**src/rtl/shift_gearbox.sv**
```systemverilog
// shift_gearbox: width-converting deserialiser. Packs N = DOUT_WIDTH/DIN_WIDTH
// input chunks into one output word, with valid/ready on both sides.
//
// Ports:
//   clk, rst              clock (rising edge) and asynchronous active-high reset
//   in_valid/in_ready/din input chunk handshake
//   flush                 emit a partial word (cnt > 0) at the next opportunity
//   out_valid/out_ready   output word handshake
//   dout, out_count       assembled word and number of valid chunks in it
//   ovf, ovf_clr          sticky overflow flag and its clear
//
// Build option: define SHIFT_GEARBOX_OVF_EN to get the sticky overflow
// register; otherwise ovf is tied low and ovf_clr is ignored.
module shift_gearbox #(
   parameter int DIN_WIDTH  = 8,
   parameter int DOUT_WIDTH = 24,
   parameter bit MSB_FIRST  = 1'b1
) (
   input  logic                                      clk,
   input  logic                                      rst,
   input  logic                                      in_valid,
   output logic                                      in_ready,
   input  logic [DIN_WIDTH-1:0]                      din,
   input  logic                                      flush,
   output logic                                      out_valid,
   input  logic                                      out_ready,
   output logic [DOUT_WIDTH-1:0]                     dout,
   output logic [$clog2(DOUT_WIDTH/DIN_WIDTH+1)-1:0] out_count,
   output logic                                      ovf,
   input  logic                                      ovf_clr
);

   localparam int N  = DOUT_WIDTH / DIN_WIDTH;
   localparam int CW = $clog2(N + 1);

   generate
      if ((DOUT_WIDTH % DIN_WIDTH) != 0 || N < 2) begin : g_bad_params
         $error("shift_gearbox: DOUT_WIDTH must be a multiple (>= 2x) of DIN_WIDTH");
      end
   endgenerate

   typedef enum logic {S_FILL, S_HOLD} state_t;

   state_t                r_state;
   logic [DOUT_WIDTH-1:0] r_word;
   logic [CW-1:0]         r_cnt;

   logic [DOUT_WIDTH-1:0] w_base;
   logic [DOUT_WIDTH-1:0] w_shift;
   logic [CW-1:0]         w_cnt_inc;
   logic                  w_acc;

   assign in_ready  = ~rst & ((r_state == S_FILL) | out_ready);
   assign w_acc     = in_valid & in_ready;
   assign out_valid = (r_state == S_HOLD);
   assign dout      = r_word;
   assign out_count = r_cnt;
   assign w_cnt_inc = r_cnt + CW'(1);

   // In HOLD an accept can only happen together with the output handshake,
   // so the new chunk is shifted into a cleared word.
   assign w_base = (r_state == S_HOLD) ? '0 : r_word;

   // Shifting a word that starts at zero leaves the valid chunks in the low
   // bits (MSB first) or high bits (LSB first), which is exactly the partial
   // word layout on a flush.
   generate
      if (MSB_FIRST) begin : g_msb
         assign w_shift = (w_base << DIN_WIDTH) | DOUT_WIDTH'(din);
      end else begin : g_lsb
         assign w_shift = (w_base >> DIN_WIDTH) |
                          {din, {(DOUT_WIDTH-DIN_WIDTH){1'b0}}};
      end
   endgenerate

   always_ff @(posedge clk or posedge rst) begin
      if (rst) begin
         r_state <= S_FILL;
         r_word  <= '0;
         r_cnt   <= '0;
      end else begin
         case (r_state)
            S_FILL: begin
               if (w_acc) begin
                  r_word <= w_shift;
                  r_cnt  <= w_cnt_inc;
                  // cnt is at least 1 after an accept, so flush always applies.
                  if (w_cnt_inc == CW'(N) || flush) r_state <= S_HOLD;
               end else if (flush && r_cnt != '0) begin
                  r_state <= S_HOLD;
               end
            end
            S_HOLD: begin
               if (out_ready) begin
                  r_state <= S_FILL;
                  if (in_valid) begin
                     r_word <= w_shift;
                     r_cnt  <= CW'(1);
                  end else begin
                     r_word <= '0;
                     r_cnt  <= '0;
                  end
               end
            end
            default: r_state <= S_FILL;
         endcase
      end
   end

`ifdef SHIFT_GEARBOX_OVF_EN
   logic r_ovf;

   // A chunk offered while we cannot take it is lost; set beats clear.
   always_ff @(posedge clk or posedge rst) begin
      if (rst)                      r_ovf <= 1'b0;
      else if (in_valid & ~in_ready) r_ovf <= 1'b1;
      else if (ovf_clr)             r_ovf <= 1'b0;
   end

   assign ovf = r_ovf;
`else
   logic w_unused_ovf_clr;
   assign w_unused_ovf_clr = ovf_clr;
   assign ovf = 1'b0;
`endif

endmodule

```
**config.mk**
```make
export PLATFORM = ihp-sg13g2
export DESIGN_NAME = shift_gearbox
export DESIGN_NICKNAME = d
export VERILOG_FILES = /design/src/rtl/shift_gearbox.sv
export SDC_FILE = /design/constraint.sdc
export NUM_CORES = 1
export LEC_CHECK = 0
export CORE_MARGIN = 30
export CORE_UTILIZATION = 25
export DETAILED_ROUTE_END_ITERATION = 6
export DONT_BUFFER_PORTS = 1
export PLACE_DENSITY_LB_ADDON = 0.3
export SLEW_MARGIN = 40
export SYNTH_ARGS = -nofsm -noshare
export SYNTH_HDL_FRONTEND = slang
export SYNTH_SLANG_ARGS = --single-unit
```
**constraint.sdc**
```tcl
create_clock -name clk -period 2.2 [get_ports clk]
set_clock_uncertainty 0.2 [all_clocks]
set_input_delay 0.66 -clock clk [delete_from_list [all_inputs] [get_ports clk]]
set_output_delay 0.66 -clock clk [all_outputs]
set_load 0.02 [all_outputs]
```
**ihp-sg13g2_excerpts/config.mk**
```make
# Excerpt of ihp-sg13g2/config.mk
# A value set with ?= is a default, which the design's own settings replace.
export DONT_USE_CELLS += \
sg13g2_lgcp_1 \
sg13g2_sighold \
sg13g2_slgcp_1 \
sg13g2_dfrbp_2
export CORE_MARGIN ?= 17.5
export PLACE_DENSITY ?= 0.65
export MIN_ROUTING_LAYER    ?= Metal2
export MAX_ROUTING_LAYER    ?= Metal5
```
**ihp-sg13g2_excerpts/tech.lef**
```lef
# Excerpt of ihp-sg13g2/lef/sg13g2_tech.lef
LAYER Metal1
  TYPE ROUTING ;
  DIRECTION HORIZONTAL ;
  PITCH 0.42 ;
  WIDTH 0.16 ;
END Metal1
LAYER Metal2
  TYPE ROUTING ;
  DIRECTION VERTICAL ;
  PITCH 0.48 ;
  WIDTH 0.20 ;
END Metal2
LAYER Metal3
  TYPE ROUTING ;
  DIRECTION HORIZONTAL ;
  PITCH 0.42 ;
  WIDTH 0.20 ;
END Metal3
LAYER Metal4
  TYPE ROUTING ;
  DIRECTION VERTICAL ;
  PITCH 0.48 ;
  WIDTH 0.20 ;
END Metal4
LAYER Metal5
  TYPE ROUTING ;
  DIRECTION HORIZONTAL ;
  PITCH 0.42 ;
  WIDTH 0.20 ;
END Metal5
# Excerpt of ihp-sg13g2/lef/sg13g2_stdcell.lef
SITE CoreSite
  CLASS CORE ;
  SIZE 0.48 BY 3.78 ;
END CoreSite
```
**ihp-sg13g2_excerpts/setRC.tcl**
```tcl
# Excerpt of ihp-sg13g2/setRC.tcl
# Resistance in kohm and capacitance in pF, per um of wire. Final timing uses extracted values instead.
set_layer_rc -layer Metal2 -resistance 2.53519E-03 -capacitance 1.69121E-04
set_layer_rc -layer Metal3 -resistance 1.54329E-03 -capacitance 1.82832E-04
set_layer_rc -layer Metal4 -resistance 6.31424E-04 -capacitance 1.66454E-04
set_layer_rc -layer Metal5 -resistance 6.84051E-04 -capacitance 8.57431E-05
set_wire_rc -signal -resistance 2.07259E-03 -capacitance 1.73072E-04
set_wire_rc -clock -resistance 2.48603E-03 -capacitance 1.44812E-04
```
**ihp-sg13g2_excerpts/cells.lib**
```liberty
/* Parts of the Liberty data used for synthesis and timing (excerpt, values as in the source).
   Cells: for some kinds of gate, the type with the most instances after synthesis of the first run.
   Some cells of the worst setup path after synthesis of the first run are included. Some of that
   path's arcs have their delay table, with only the index points near the path's slews and loads.
   The other tables are samples, cut to their first index points. Everything else is left out. */
/* ihp-sg13g2/lib/sg13g2_stdcell_typ_1p20V_25C.lib */
library (sg13g2_stdcell_typ_1p20V_25C) {
  delay_model : table_lookup;
  capacitive_load_unit (1,pf);
  leakage_power_unit : "1pW";
  time_unit : "1ns";
  voltage_unit : "1V";
  input_threshold_pct_fall : 50;
  input_threshold_pct_rise : 50;
  nom_temperature : 25;
  nom_voltage : 1.2;
  output_threshold_pct_fall : 50;
  output_threshold_pct_rise : 50;
  slew_lower_threshold_pct_fall : 20;
  slew_lower_threshold_pct_rise : 20;
  slew_upper_threshold_pct_fall : 80;
  slew_upper_threshold_pct_rise : 80;
  operating_conditions (sg13g2_stdcell_typ_1p20V_25C) {
    process : 1;
    temperature : 25;
    voltage : 1.2;
  }
  lu_table_template (TIMING_DELAY_7x7ds1) {
    variable_1 : input_net_transition;
    variable_2 : total_output_net_capacitance;
  }
  power_lut_template (passive_POWER_7x1ds1) {
    variable_1 : input_transition_time;
  }
  cell (sg13g2_and2_1) {
    area : 9.072;
    pin (X) {
      direction : "output";
      function : "(A*B)";
      max_capacitance : 0.3;
      timing () {
        related_pin : "A";
        timing_sense : positive_unate;
        timing_type : combinational;
        cell_rise (TIMING_DELAY_7x7ds1) {
          index_1 ("0.3294, 0.6408");
          index_2 ("0.001, 0.0234");
          values ( \
            "0.149466, 0.222967", \
            "0.189275, 0.270038" \
          );
        }
      }
    }
    pin (A) {
      direction : "input";
      capacitance : 0.00254256;
    }
    pin (B) {
      direction : "input";
      capacitance : 0.00253612;
    }
  }
  cell (sg13g2_dfrbpq_1) {
    area : 48.9888;
    cell_leakage_power : 510.516;
    pin (Q) {
      direction : "output";
      function : "IQ";
      max_capacitance : 0.3;
    }
    pin (CLK) {
      direction : "input";
      capacitance : 0.00276968;
      internal_power () {
        rise_power (passive_POWER_7x1ds1) {
          index_1 ("0.0186, 0.0966, 0.174");
          values ( \
            "0.0110468, 0.0106605, 0.0106869" \
          );
        }
      }
    }
    pin (D) {
      direction : "input";
      capacitance : 0.00141962;
    }
    pin (RESET_B) {
      direction : "input";
      capacitance : 0.00508666;
    }
    ff (IQ,IQN) {
      clear : "RESET_B'";
      clocked_on : "CLK";
      next_state : "D";
    }
  }
  cell (sg13g2_inv_1) {
    area : 5.4432;
    cell_leakage_power : 63.0032;
    pin (Y) {
      direction : "output";
      function : "!(A)";
      max_capacitance : 0.3;
      timing () {
        related_pin : "A";
        timing_sense : negative_unate;
        timing_type : combinational;
        cell_rise (TIMING_DELAY_7x7ds1) {
          index_1 ("0.0186, 0.0966");
          index_2 ("0.108, 0.18, 0.3");
          values ( \
            "0.318905, 0.518173, 0.849492", \
            "0.363448, 0.563548, 0.894211" \
          );
        }
      }
    }
    pin (A) {
      direction : "input";
      capacitance : 0.00286745;
    }
  }
  cell (sg13g2_nand3b_1) {
    area : 12.7008;
    cell_leakage_power : 134.524;
    pin (Y) {
      direction : "output";
      function : "!(!A_N*B*C)";
      max_capacitance : 0.3;
    }
    pin (A_N) {
      direction : "input";
      capacitance : 0.00222256;
    }
    pin (B) {
      direction : "input";
      capacitance : 0.00297309;
    }
    pin (C) {
      direction : "input";
      capacitance : 0.00298984;
    }
  }
  cell (sg13g2_o21ai_1) {
    area : 9.072;
    cell_leakage_power : 126.64;
    pin (Y) {
      direction : "output";
      function : "!((A1+A2)*B1)";
      max_capacitance : 0.3;
    }
    pin (A1) {
      direction : "input";
      capacitance : 0.00337155;
    }
    pin (A2) {
      direction : "input";
      capacitance : 0.0033406;
    }
    pin (B1) {
      direction : "input";
      capacitance : 0.00320963;
    }
  }
}
```
[After elaboration in Yosys (flattened, before gate mapping)]
Index checks and enable logic that the tools add are counted.
Cells by class
  add/sub/neg operators: 1
  $mul: 0
  divide/modulo/power cells: 0
  magnitude comparators: 0
  equality and inequality tests: 3
  shifts and indexed selects: 0
  multiplexer cells: 14
  bitwise operators: 6
  reductions and logical operators: 4
Operator list (count)
  24-bit 2-to-1 mux: 3
  24-bit one-hot mux with 2 select lines: 1
  24-bit by 8-bit bitwise OR with 24-bit output: 1
  16-bit 2-to-1 mux: 1
  1-bit 2-to-1 mux: 5
  2-bit 2-to-1 mux: 2
  2-bit inequality test (second input constant): 2
  2-bit one-hot mux with 2 select lines: 1
  2-bit by 1-bit adder with 2-bit output (second input constant): 1
  1-bit AND: 2
  2-bit == test (second input constant): 1
  1-bit NOT: 2
  1-bit one-hot mux with 2 select lines: 1
  2-bit AND reduction: 1
  2-bit nonzero test: 1
  1-bit logical AND: 1
  1-bit logical OR: 1
  1-bit bitwise OR: 1
Word-level totals
  bits in registers: 27
  bits in latches: 0
  bits in writable memories: 0
  memory bits (read-only): 0
  input bits: 14
  output and inout bits: 29
  logic and storage cells: 31
  memories: 0

[Longest topological paths before layout]
Gate-level depths: netlist of the first run.
  depth in word-level cells: 6
  gate-level depth with buffers: 5
  gate-level depth less buffers: 3

[Least setup slack after synthesis of the first run]
Ideal clock, no wire load.
  path type: input port to output port
  start: input rst
  end: output in_ready
  data arrival time: 1.304 ns
  required time: 1.340 ns
  setup slack: 0.036 ns
  stages: 2
  buffers on the path: 0
  cells stage by stage: inv_1 and2_1
Between the ends
  cells in the longest elaborated chain, start to end: 2
RTL lines
  start, declared: RTL line 20  | input logic rst,
  1-bit NOT: RTL line 53  | assign in_ready = ~rst & ((r_state == S_FILL) | out_ready);
  1-bit AND: RTL line 53
  end, declared: RTL line 22  | output logic in_ready,
Every way passes these cells.

[Worst setup path after layout of the first run]
Ends and elaborated chain as after synthesis.

[The excerpt's cells in the synthesized netlist of the first run]
Cells by type
  dfrbpq_1: count 27, total area 1322.7 um^2
  inv_1: count 19, total area 103.4 um^2
  o21ai_1: count 17, total area 154.2 um^2
  nand3b_1: count 16, total area 203.2 um^2
  and2_1: count 10, total area 90.7 um^2
  types not in the excerpt (14): count 31, total area 408.2 um^2
  all cells: count 120, total area 2282.5 um^2

[Slew, load and delay along the worst setup path after synthesis of the first run]
Ideal clock, no wire load.
Start of the path
  path type: input port to output port
  input arrival: 0.6600 ns
Arc by arc
  inv_1: timing arc A to Y, edge in and out fall to rise, input slew 0.0000 ns, fanout 28, load 0.1402 pF, arc delay 0.3972 ns
  and2_1: timing arc A to X, edge in and out rise to rise, input slew 0.5695 ns, fanout 1, load 0.0200 pF, arc delay 0.2472 ns
At the end point
  data arrival time: 1.3044 ns
  required time: 1.3400 ns
  setup slack: 0.0356 ns

==> results of run 1 <==
routing by layer:
metal,vias up,share of wire [%]
Metal1,431,-
Metal2,369,52
Metal3,0,48
Metal4,0,0
Metal5,-,0
report_power, final:
part | switching [uW] | internal (uW) | total [uW]
Combinational | 138 | 175 | 313
Sequential | 229 | 930 | 1160
Clock | 101 | 85.5 | 186
through the flow:
step                util (%)  worst slack [ns]  total power (uW)  hold slack [ns]  cells
detailed placement      25.2             0.348              1510            0.150    123
global route            26.1             0.342              1760            0.196    129
finish                  26.1             0.368              1660            0.166    129
floorplan                  -            0.0356              1400            0.136    120
global placement        25.2             0.366              1500            0.136    123
CTS                     26.1             0.348              1700            0.165    129
worst max path at each step:
stage / to / cells after the start
after floorplan: in_ready / 2
after global routing: in_ready / 2
after CTS: in_ready / 2
final: in_ready / 2
after global placement: in_ready / 2
after detailed placement: in_ready / 2
cell families after synthesis:
| group | after synthesis | synth area share [%] |
|---|---|---|
| and+or+nand+nor | 32 | 15.3 |
| DFF | 27 | 57.9 |
| buffers and inverters | 27 | 8.90 |
| AOI/OAI and AO/OA | 23 | 9.54 |
| muxes | 10 | 7.95 |
| other | 1 | 0.318 |
cells in the mapped netlist:
master	instances	share of area, %
nand2b_1	2	0.79
buf_4	1	0.64
nor2_1	1	0.32
buf_1	4	1.3
a21oi_1	4	1.6
nor2b_2	1	0.56
nand3b_1	16	8.9
a21o_1	1	0.56
inv_1	19	4.5
buf_2	1	0.40
o21ai_1	17	6.8
buf_8	2	2.1
dfrbpq_1	27	58
mux2_1	10	7.9
a221oi_1	1	0.64
tielo	1	0.32
nor2b_1	1	0.40
or2_1	1	0.40
and2_1	10	4.0
state kept, by name, summed over array words and instances, names as in the netlist:
signal / count
out_valid: 1
dout: 24
out_count: 2
cells in the final DEF, fill, tap and decap left out:
cell and n:
a21o_1 1, a21oi_1 4, a221oi_1 1, and2_1 10
buf_1 11, buf_4 5, dfrbpq_1 27, inv_1 20
mux2_1 10, nand2b_1 2, nand3b_1 16, nor2_1 1
nor2b_1 1, nor2b_2 1, o21ai_1 17, or2_1 1
tielo 1
area by class of cell:
cell class              count  area, um2  share of cell area, %
inverters                  19        103                   4.42
clock inverters             1       5.44                  0.233
multi-input cells          65        749                   32.0
clock buffers               5       72.6                   3.10
flip-flops and latches     27       1320                   56.5
repair buffers             11       79.8                   3.41
tie cells                   1       7.26                  0.310
==> flow_summary.ini, run 1 <==
[cells_and_area]
num-fill-cells = 631
nets = 144
synthToLayoutAreaGrowth_pct = 2.54
fin_area_um2 = 2340
drive_gt1_share_pct = 4.65
diodes = 0

[grt]
grtUsagemetal4_pct = 0
grt_pass1_wl_um = 6600
gr-total-overflow = 0
grt_use_metal3_pct = 4.45
metal2_usage_pct = 6.37
grt_pass1_vias = 841
grt_max_degree = 9
grt.total_usage_pct = 2.66
grt_antenna_before_repair = 0
busiest_layer = Metal2

[floorplanning]
die_w_um = 156
num_rows = 25
coreArea_um2 = 8980
dieArea_um2 = 24200
die_h_um = 156
num_io_pins = 43
taps = 0
initial_core_util_pct = 25.4

[worst_setup_path]
arrival_ns = 0.97
cp-startpoint = rst
r2r_slack_ns = 0.76
critical_path_class = in -> out
crit_slowest_cell = and2_1
path_buf_inv = 1
worstRegToRegCells = 5
worstPathCellList = inv_1 > and2_1
worstPathMaxFanout = 7
rr_endpoint = dout[15]$_DFFE_PP0P_
required_ns = 1.34
cpPeakStageDelay_ns = 0.19
start_kind = input pin
end_kind = primary output
timing.rr.start = out_valid$_DFF_PP0_
critPathTopFamily = simple AND/OR/NAND/NOR gates

[yosys]
syn_avg_cell_area_um2 = 19.0
yosysSeqAreaShare_pct = 57.9
yosys_warnings = 1
synth_cell_types = 19
syn_inst = 120
synthesis.nets = 134
netlist_area_um2 = 2280
yosys_register_bits = 27

[cts]
ctsLongestPathBuffers = 2
clock_latency_ns = 0.19
ctsResizeCount = 0
postCtsSetupRepairBufs = 0
cts-hold-fix-buffers = 0
htreeDepth = 2
tritoncts = done
cts_root_buf = buf_4
cts_inserted_buffers = 5
cts.clk_slew.worst_paths_ns = 0.05
cts.sinks = 27

[timing]
max_freq_mhz = 546
grt_setup_unrepaired = false
drv_slew = 0
hold_viol_final = 0
fin_crit_sh_pct = 83.3
fin_setup_tns_ns = 0
finalCriticalPeriod_ns = 1.83
drv_fanout = 0
worst_slew_pin_slew_ns = 0.232
finalSetupViolations = 0
relSlewSlack_pct = 90.7

[drt]
drt_pre_antenna_iters = 2
wl_metal3_um = 2210
wl_metal2_um = 2370
via_per_inst = 6.20
drcViolationCount = 0
metal4_length_um = 0
num_vias = 800
wirelength_um = 4590
routedWlPerCell_um = 35.6
ant_nets = 0
drtIter0Drc = 30

[pwr]
irDropWorstVdd_mv = 5.22
p_leak_uw = 0.418
power_density_nw_per_um2 = 709

[placement]
dpl.hpwl_um = 3780
place_congestion = 0.523
port_buffers = 0
post_dp_cell_area_um2 = 2260

[hold_path]
worstHoldStart = out_valid$_DFF_PP0_
hold_class = reg -> reg
hold_path_depth = 1
hold_path_end = out_valid$_DFF_PP0_

[outcome]
status = finished, final reports clean

[job]
maxCapViolCount = 0
Power figures use the tool's default switching activity.
==> run 2, diff against run 1 <==
Clock period 2.2 ns to 1.9 ns, I/O delays scaled along.
==> run 2 against run 1 <==
Global-route usage about the same. Cell count up 0.78%. Largest cell class unchanged. Non-clock buffer count is 1 higher. Largest power group unchanged. Clock power up 16%. Cell area rose by 0.54%. Sequential share of layout area shrank 0.30 points. Total power grew 17%. Flip-flop and latch count is the same. Critical path depth unchanged. Register-to-register slack worse by 0.25 ns. Setup slack got worse by 0.056 ns. Wire length increased by 3.7%.
==> flow_summary.ini, run 2 (synthesis results as in run 1) <==
[drt]
num_vias = 820
wirelength_um = 4760
via_per_inst = 6.31
top_layer_used = Metal4
ant_nets = 0
routedWlPerCell_um = 36.6
wl_metal2_um = 2460
wl_metal3_um = 2220
metal4_length_um = 77
drcViolationCount = 0
drt_pre_antenna_iters = 4
drtIter0Drc = 29

[outcome]
status = finished, final reports clean

[hold_path]
hold_class = reg -> reg
hold_path_end = dout[16]$_DFFE_PP0P_
worstHoldStart = dout[16]$_DFFE_PP0P_
hold_path_depth = 2

[placement]
place_congestion = 0.523
port_buffers = 0
placed_cells = 124
dpl.hpwl_um = 3920

[worst_setup_path]
cp.depth = 2
end_kind = primary output
required_ns = 1.13
timing.rr.start = out_valid$_DFF_PP0_
path_buf_inv = 1
worstPathCellList = inv_2 > and2_1
arrival_ns = 0.82
cp-startpoint = rst
start_kind = input pin
worstRegToRegCells = 4
rr_endpoint = dout[7]$_DFFE_PP0P_
worstPathMaxFanout = 8
cpPeakStageDelay_ns = 0.17
r2r_slack_ns = 0.51
critPathTopFamily = simple AND/OR/NAND/NOR gates
crit_slowest_cell = and2_1
critical_path_class = in -> out

[timing]
worst_slew_pin_slew_ns = 0.220
finalCriticalPeriod_ns = 1.59
fin_setup_tns_ns = 0
max_freq_mhz = 630
timing.hold.ws_ns = 0.174
drv_fanout = 0
grt_setup_unrepaired = false
finalSetupViolations = 0
hold_viol_final = 0
drv_slew = 0
relSlewSlack_pct = 91.2
fin_crit_sh_pct = 83.5

[floorplanning]
taps = 0
num_io_pins = 43
die_h_um = 156
die_w_um = 156
coreArea_um2 = 8980
initial_core_util_pct = 25.4
num_rows = 25
dieArea_um2 = 24200

[cts]
postCtsSetupRepairBufs = 0
cts.clk_slew.worst_paths_ns = 0.05
tritoncts = done
htreeDepth = 2
cts-hold-fix-buffers = 0
cts_inserted_buffers = 5
clock_latency_ns = 0.19
ctsLongestPathBuffers = 2
cts.sinks = 27
cts_root_buf = buf_4
ctsResizeCount = 0

[cells_and_area]
instances_no_fill = 130
nets = 145
diodes = 0
largest_reg_flops = 24
layout_commonest_cell = dfrbpq_1
synthToLayoutAreaGrowth_pct = 3.10
final_cell_mix = 27 x dfrbpq_1, 19 x inv_1, 17 x o21ai_1
drive_gt1_share_pct = 6.92

[grt]
grt_pass1_vias = 848
grt.total_usage_pct = 2.70
grt_pass1_wl_um = 6750
grt_antenna_before_repair = 0
gr-total-overflow = 0
grt_max_degree = 9

[pwr]
irDropWorstVdd_mv = 5.44
p_leak_uw = 0.420
power.total_uw = 1930
power_density_nw_per_um2 = 822

[job]
maxCapViolCount = 0
==> run 2: changes by cell type in the layout (fill, tap and decap cells not counted) <==
cell	change
buf_1	-1
buf_2	+2
inv_1	-1
inv_2	+1
==> run 2: power by group <==
part	switching, uW	internal, uW
Clock	116	98.9
Combinational	160	205
Sequential	276	1080
Total	552	1380
==> run 2: worst max path at each step <==
stage,endpoint,slack [ns]
final,in_ready,0.31
after CTS,in_ready,0.30
after floorplan,in_ready,0.15
after detailed placement,in_ready,0.30
after global placement,in_ready,0.31
after global routing,in_ready,0.27
==> run 2: routing by layer <==
metal / up-vias / track usage, %
Metal5: - / 0
Metal1: 435 / -
Metal4: 0 / 0
Metal2: 377 / 6.62
Metal3: 8 / 4.44
==> run 2: cell type report <==
cell class	count	area [um2]
clock inverter	1	5.44
fill	624	6630
inverter	19	105
sequential	27	1320
clock buffer	5	72.6
tie	1	7.26
multi-input combinational	65	749
timing repair buffer	12	90.7
==> run 2: per-stage QoR <==
step	util [%]	area [um2]	worst slack [ns]
6_report	26.2	2350	0.313
5_1_grt	26.2	2350	0.273
4_1_cts	26.2	2350	0.297
3_5_place_dp	25.3	2280	0.296
3_3_place_gp	25.3	2280	0.309
2_1_floorplan	-	2280	0.154
==> run 3, diff against run 2 <==
Settings changed: ABC_AREA from default to 1.
Clock period 1.9 ns to 1.6 ns, I/O delays scaled along.
==> run 3 against run 2 <==
Core utilization increased by 0.94 points. Sequential share of layout area fell by 7.2 points. Count of clock-buffer cells in the layout stayed put. Largest cell class unchanged. Global-route usage rose by 0.078 points.
==> flow_summary.ini, run 3 <==
[worst_setup_path]
critical_path_class = reg -> out
critPathTopFamily = flip-flops
end_kind = primary output
start_kind = flip-flop
required_ns = 0.92
arrival_ns = 0.73
path_buf_inv = 0
crit_slowest_cell = dfrbpq_1
worstPathMaxFanout = 6
worstPathCellList = a21oi_1
cpPeakStageDelay_ns = 0.32

[floorplanning]
dieArea_um2 = 26200
taps = 0
coreArea_um2 = 9950
die_h_um = 162
num_io_pins = 43
num_rows = 26
die_w_um = 162
initial_core_util_pct = 26.1

[yosys]
synth_top_area_share_pct = 51.0
synthesis.nets = 173
synthFlopType = dfrbpq_1
yosys_warnings = 1
yosys_register_bits = 27
synth_most_common_cell = nand2_2
netlist_area_um2 = 2590
yosysTopAreaCell = dfrbpq_1
synth_common_cells = 43 x nand2_2, 27 x dfrbpq_1, 27 x nand3_1, 24 x nor2b_1, 15 x nand2_1
synth.area.top_cells = dfrbpq_1 51%, nand2_2 18%, nand3_1 9.4%, nor2b_1 8.4%, nand2_1 4.2%
syn_inst = 159
syn_avg_cell_area_um2 = 16.3
yosysSeqAreaShare_pct = 51.0
synth_cell_types = 16

[cts]
clock_latency_ns = 0.20
cts_root_buf = buf_4
cts.sinks = 27
htreeDepth = 2
cts.clk_slew.worst_paths_ns = 0.05
postCtsSetupRepairBufs = 0
cts-hold-fix-buffers = 0
ctsLongestPathBuffers = 2
cts_inserted_buffers = 5
tritoncts = done
ctsResizeCount = 0

[drt]
num_vias = 974
wirelength_um = 5210
metal4_length_um = 23
via_per_inst = 5.60
wl_metal3_um = 2420
ant_nets = 0
wl_metal2_um = 2770
drcViolationCount = 0
drt_pre_antenna_iters = 4
routedWlPerCell_um = 29.9
drtIter0Drc = 37

[pwr]
p_leak_uw = 0.463
irDropWorstVdd_mv = 7.68
power_density_nw_per_um2 = 888

[timing]
fin_crit_sh_pct = 88.4
grt_setup_unrepaired = false
drv_slew = 0
relSlewSlack_pct = 91.1
timing.hold.ws_ns = 0.179
hold_viol_final = 0
worst_slew_pin_slew_ns = 0.222
fin_setup_tns_ns = 0
finalCriticalPeriod_ns = 1.41
setup_slack_ns = 0.186
finalSetupViolations = 0
drv_fanout = 0
max_freq_mhz = 707

[placement]
post_dp_cell_area_um2 = 2620
dpl.hpwl_um = 4350
dpl_worst_slack_ns = 0.158
place_congestion = 0.499
port_buffers = 0

[grt]
grt_antenna_before_repair = 0
grt.total_usage_pct = 2.78
grt_pass1_vias = 1076
gr-total-overflow = 0
grt_pass1_wl_um = 7700
grt_max_degree = 9

[cells_and_area]
final_cell_mix = 43 x nand2_2, 27 x nand3_1, 27 x dfrbpq_1
fin_util_pct = 27.1
layout_commonest_cell = nand2_2
drive_gt1_share_pct = 32.8
largest_reg_flops = 24
diodes = 0
fin_area_um2 = 2700
nets = 189
synthToLayoutAreaGrowth_pct = 4.13

[job]
maxCapViolCount = 0

[hold_path]
hold_class = reg -> reg

[outcome]
status = finished, final reports clean
-- run 3: cell types whose count changed in the layout (fill, tap and decap cells not counted), sizes merged, moves of 7 or more --
cell,before,now
inv,20,5
nand3,0,27
buf,17,24
nand2,0,58
o21ai,17,1
nor2b,2,24
mux2,10,0
nand3b,16,0
and2,10,0
-- run 3: cell type report --
cell class,count,area (um2)
repair buffers,19,151
flip-flops and latches,27,1320
clock buffers,5,72.6
multi-input cells,117,1110
inverters,4,29.0
tie cells,1,7.26
fillers,687,7250
clock inverters,1,5.44
-- run 3: cells by family after synthesis --
logic type                count (synthesis)  share of synthesized area, %
AOI/OAI and AO/OA                         4                          1.40
xor gates and xnor gates                  1                         0.559
buffers and inverters                    14                          5.80
DFF                                      27                          51.0
other                                     1                         0.280
and+or+nand+nor                         112                          41.0
-- run 3: metrics by stage --
stage / cells / total power [uW]
after floorplan: 159 / 2010
after global placement: 168 / 2180
after detailed placement: 168 / 2190
after CTS: 174 / 2450
after global routing: 174 / 2560
final: 174 / 2400
-- run 3: routing by layer --
metal   vias up  track usage, %  share of wire, %
Metal3        6            4.49                46
Metal1      552               -                 -
Metal4        0               0              0.44
Metal2      416            6.90                53
Metal5        -               0                 0
-- run 3: worst reg2reg max path, stage by stage (launching register included) --
cell,delay [ns]
dfrbpq_1,0.32
nand2_2,0.10
nand3_1,0.10
buf_1,0.11
buf_1,0.17
nand3_1,0.12
nand2_2,0.05
-- run 3: final timing paths --
kind                       slack, ns  depth (start not counted)                       end            startpoint
max in group asynchronous       0.46                          3      dout[15]$_DFFE_PP0P_                   rst
setup / recovery                0.19                          1                  in_ready   out_valid$_DFF_PP0_
min in group asynchronous       0.45                          2  out_count[0]$_DFFE_PP0P_                   rst
hold / removal                  0.18                          2      dout[22]$_DFFE_PP0P_  dout[22]$_DFFE_PP0P_
setup reg to reg                0.32                          6      dout[23]$_DFFE_PP0P_   out_valid$_DFF_PP0_
hold reg to reg                 0.18                          2      dout[22]$_DFFE_PP0P_  dout[22]$_DFFE_PP0P_
-- run 3: report_power, final --
group          switching, uW  total (uW)  internal (uW)
Clock                    140         258            118
Combinational            308         567            259
Sequential               311        1570           1260
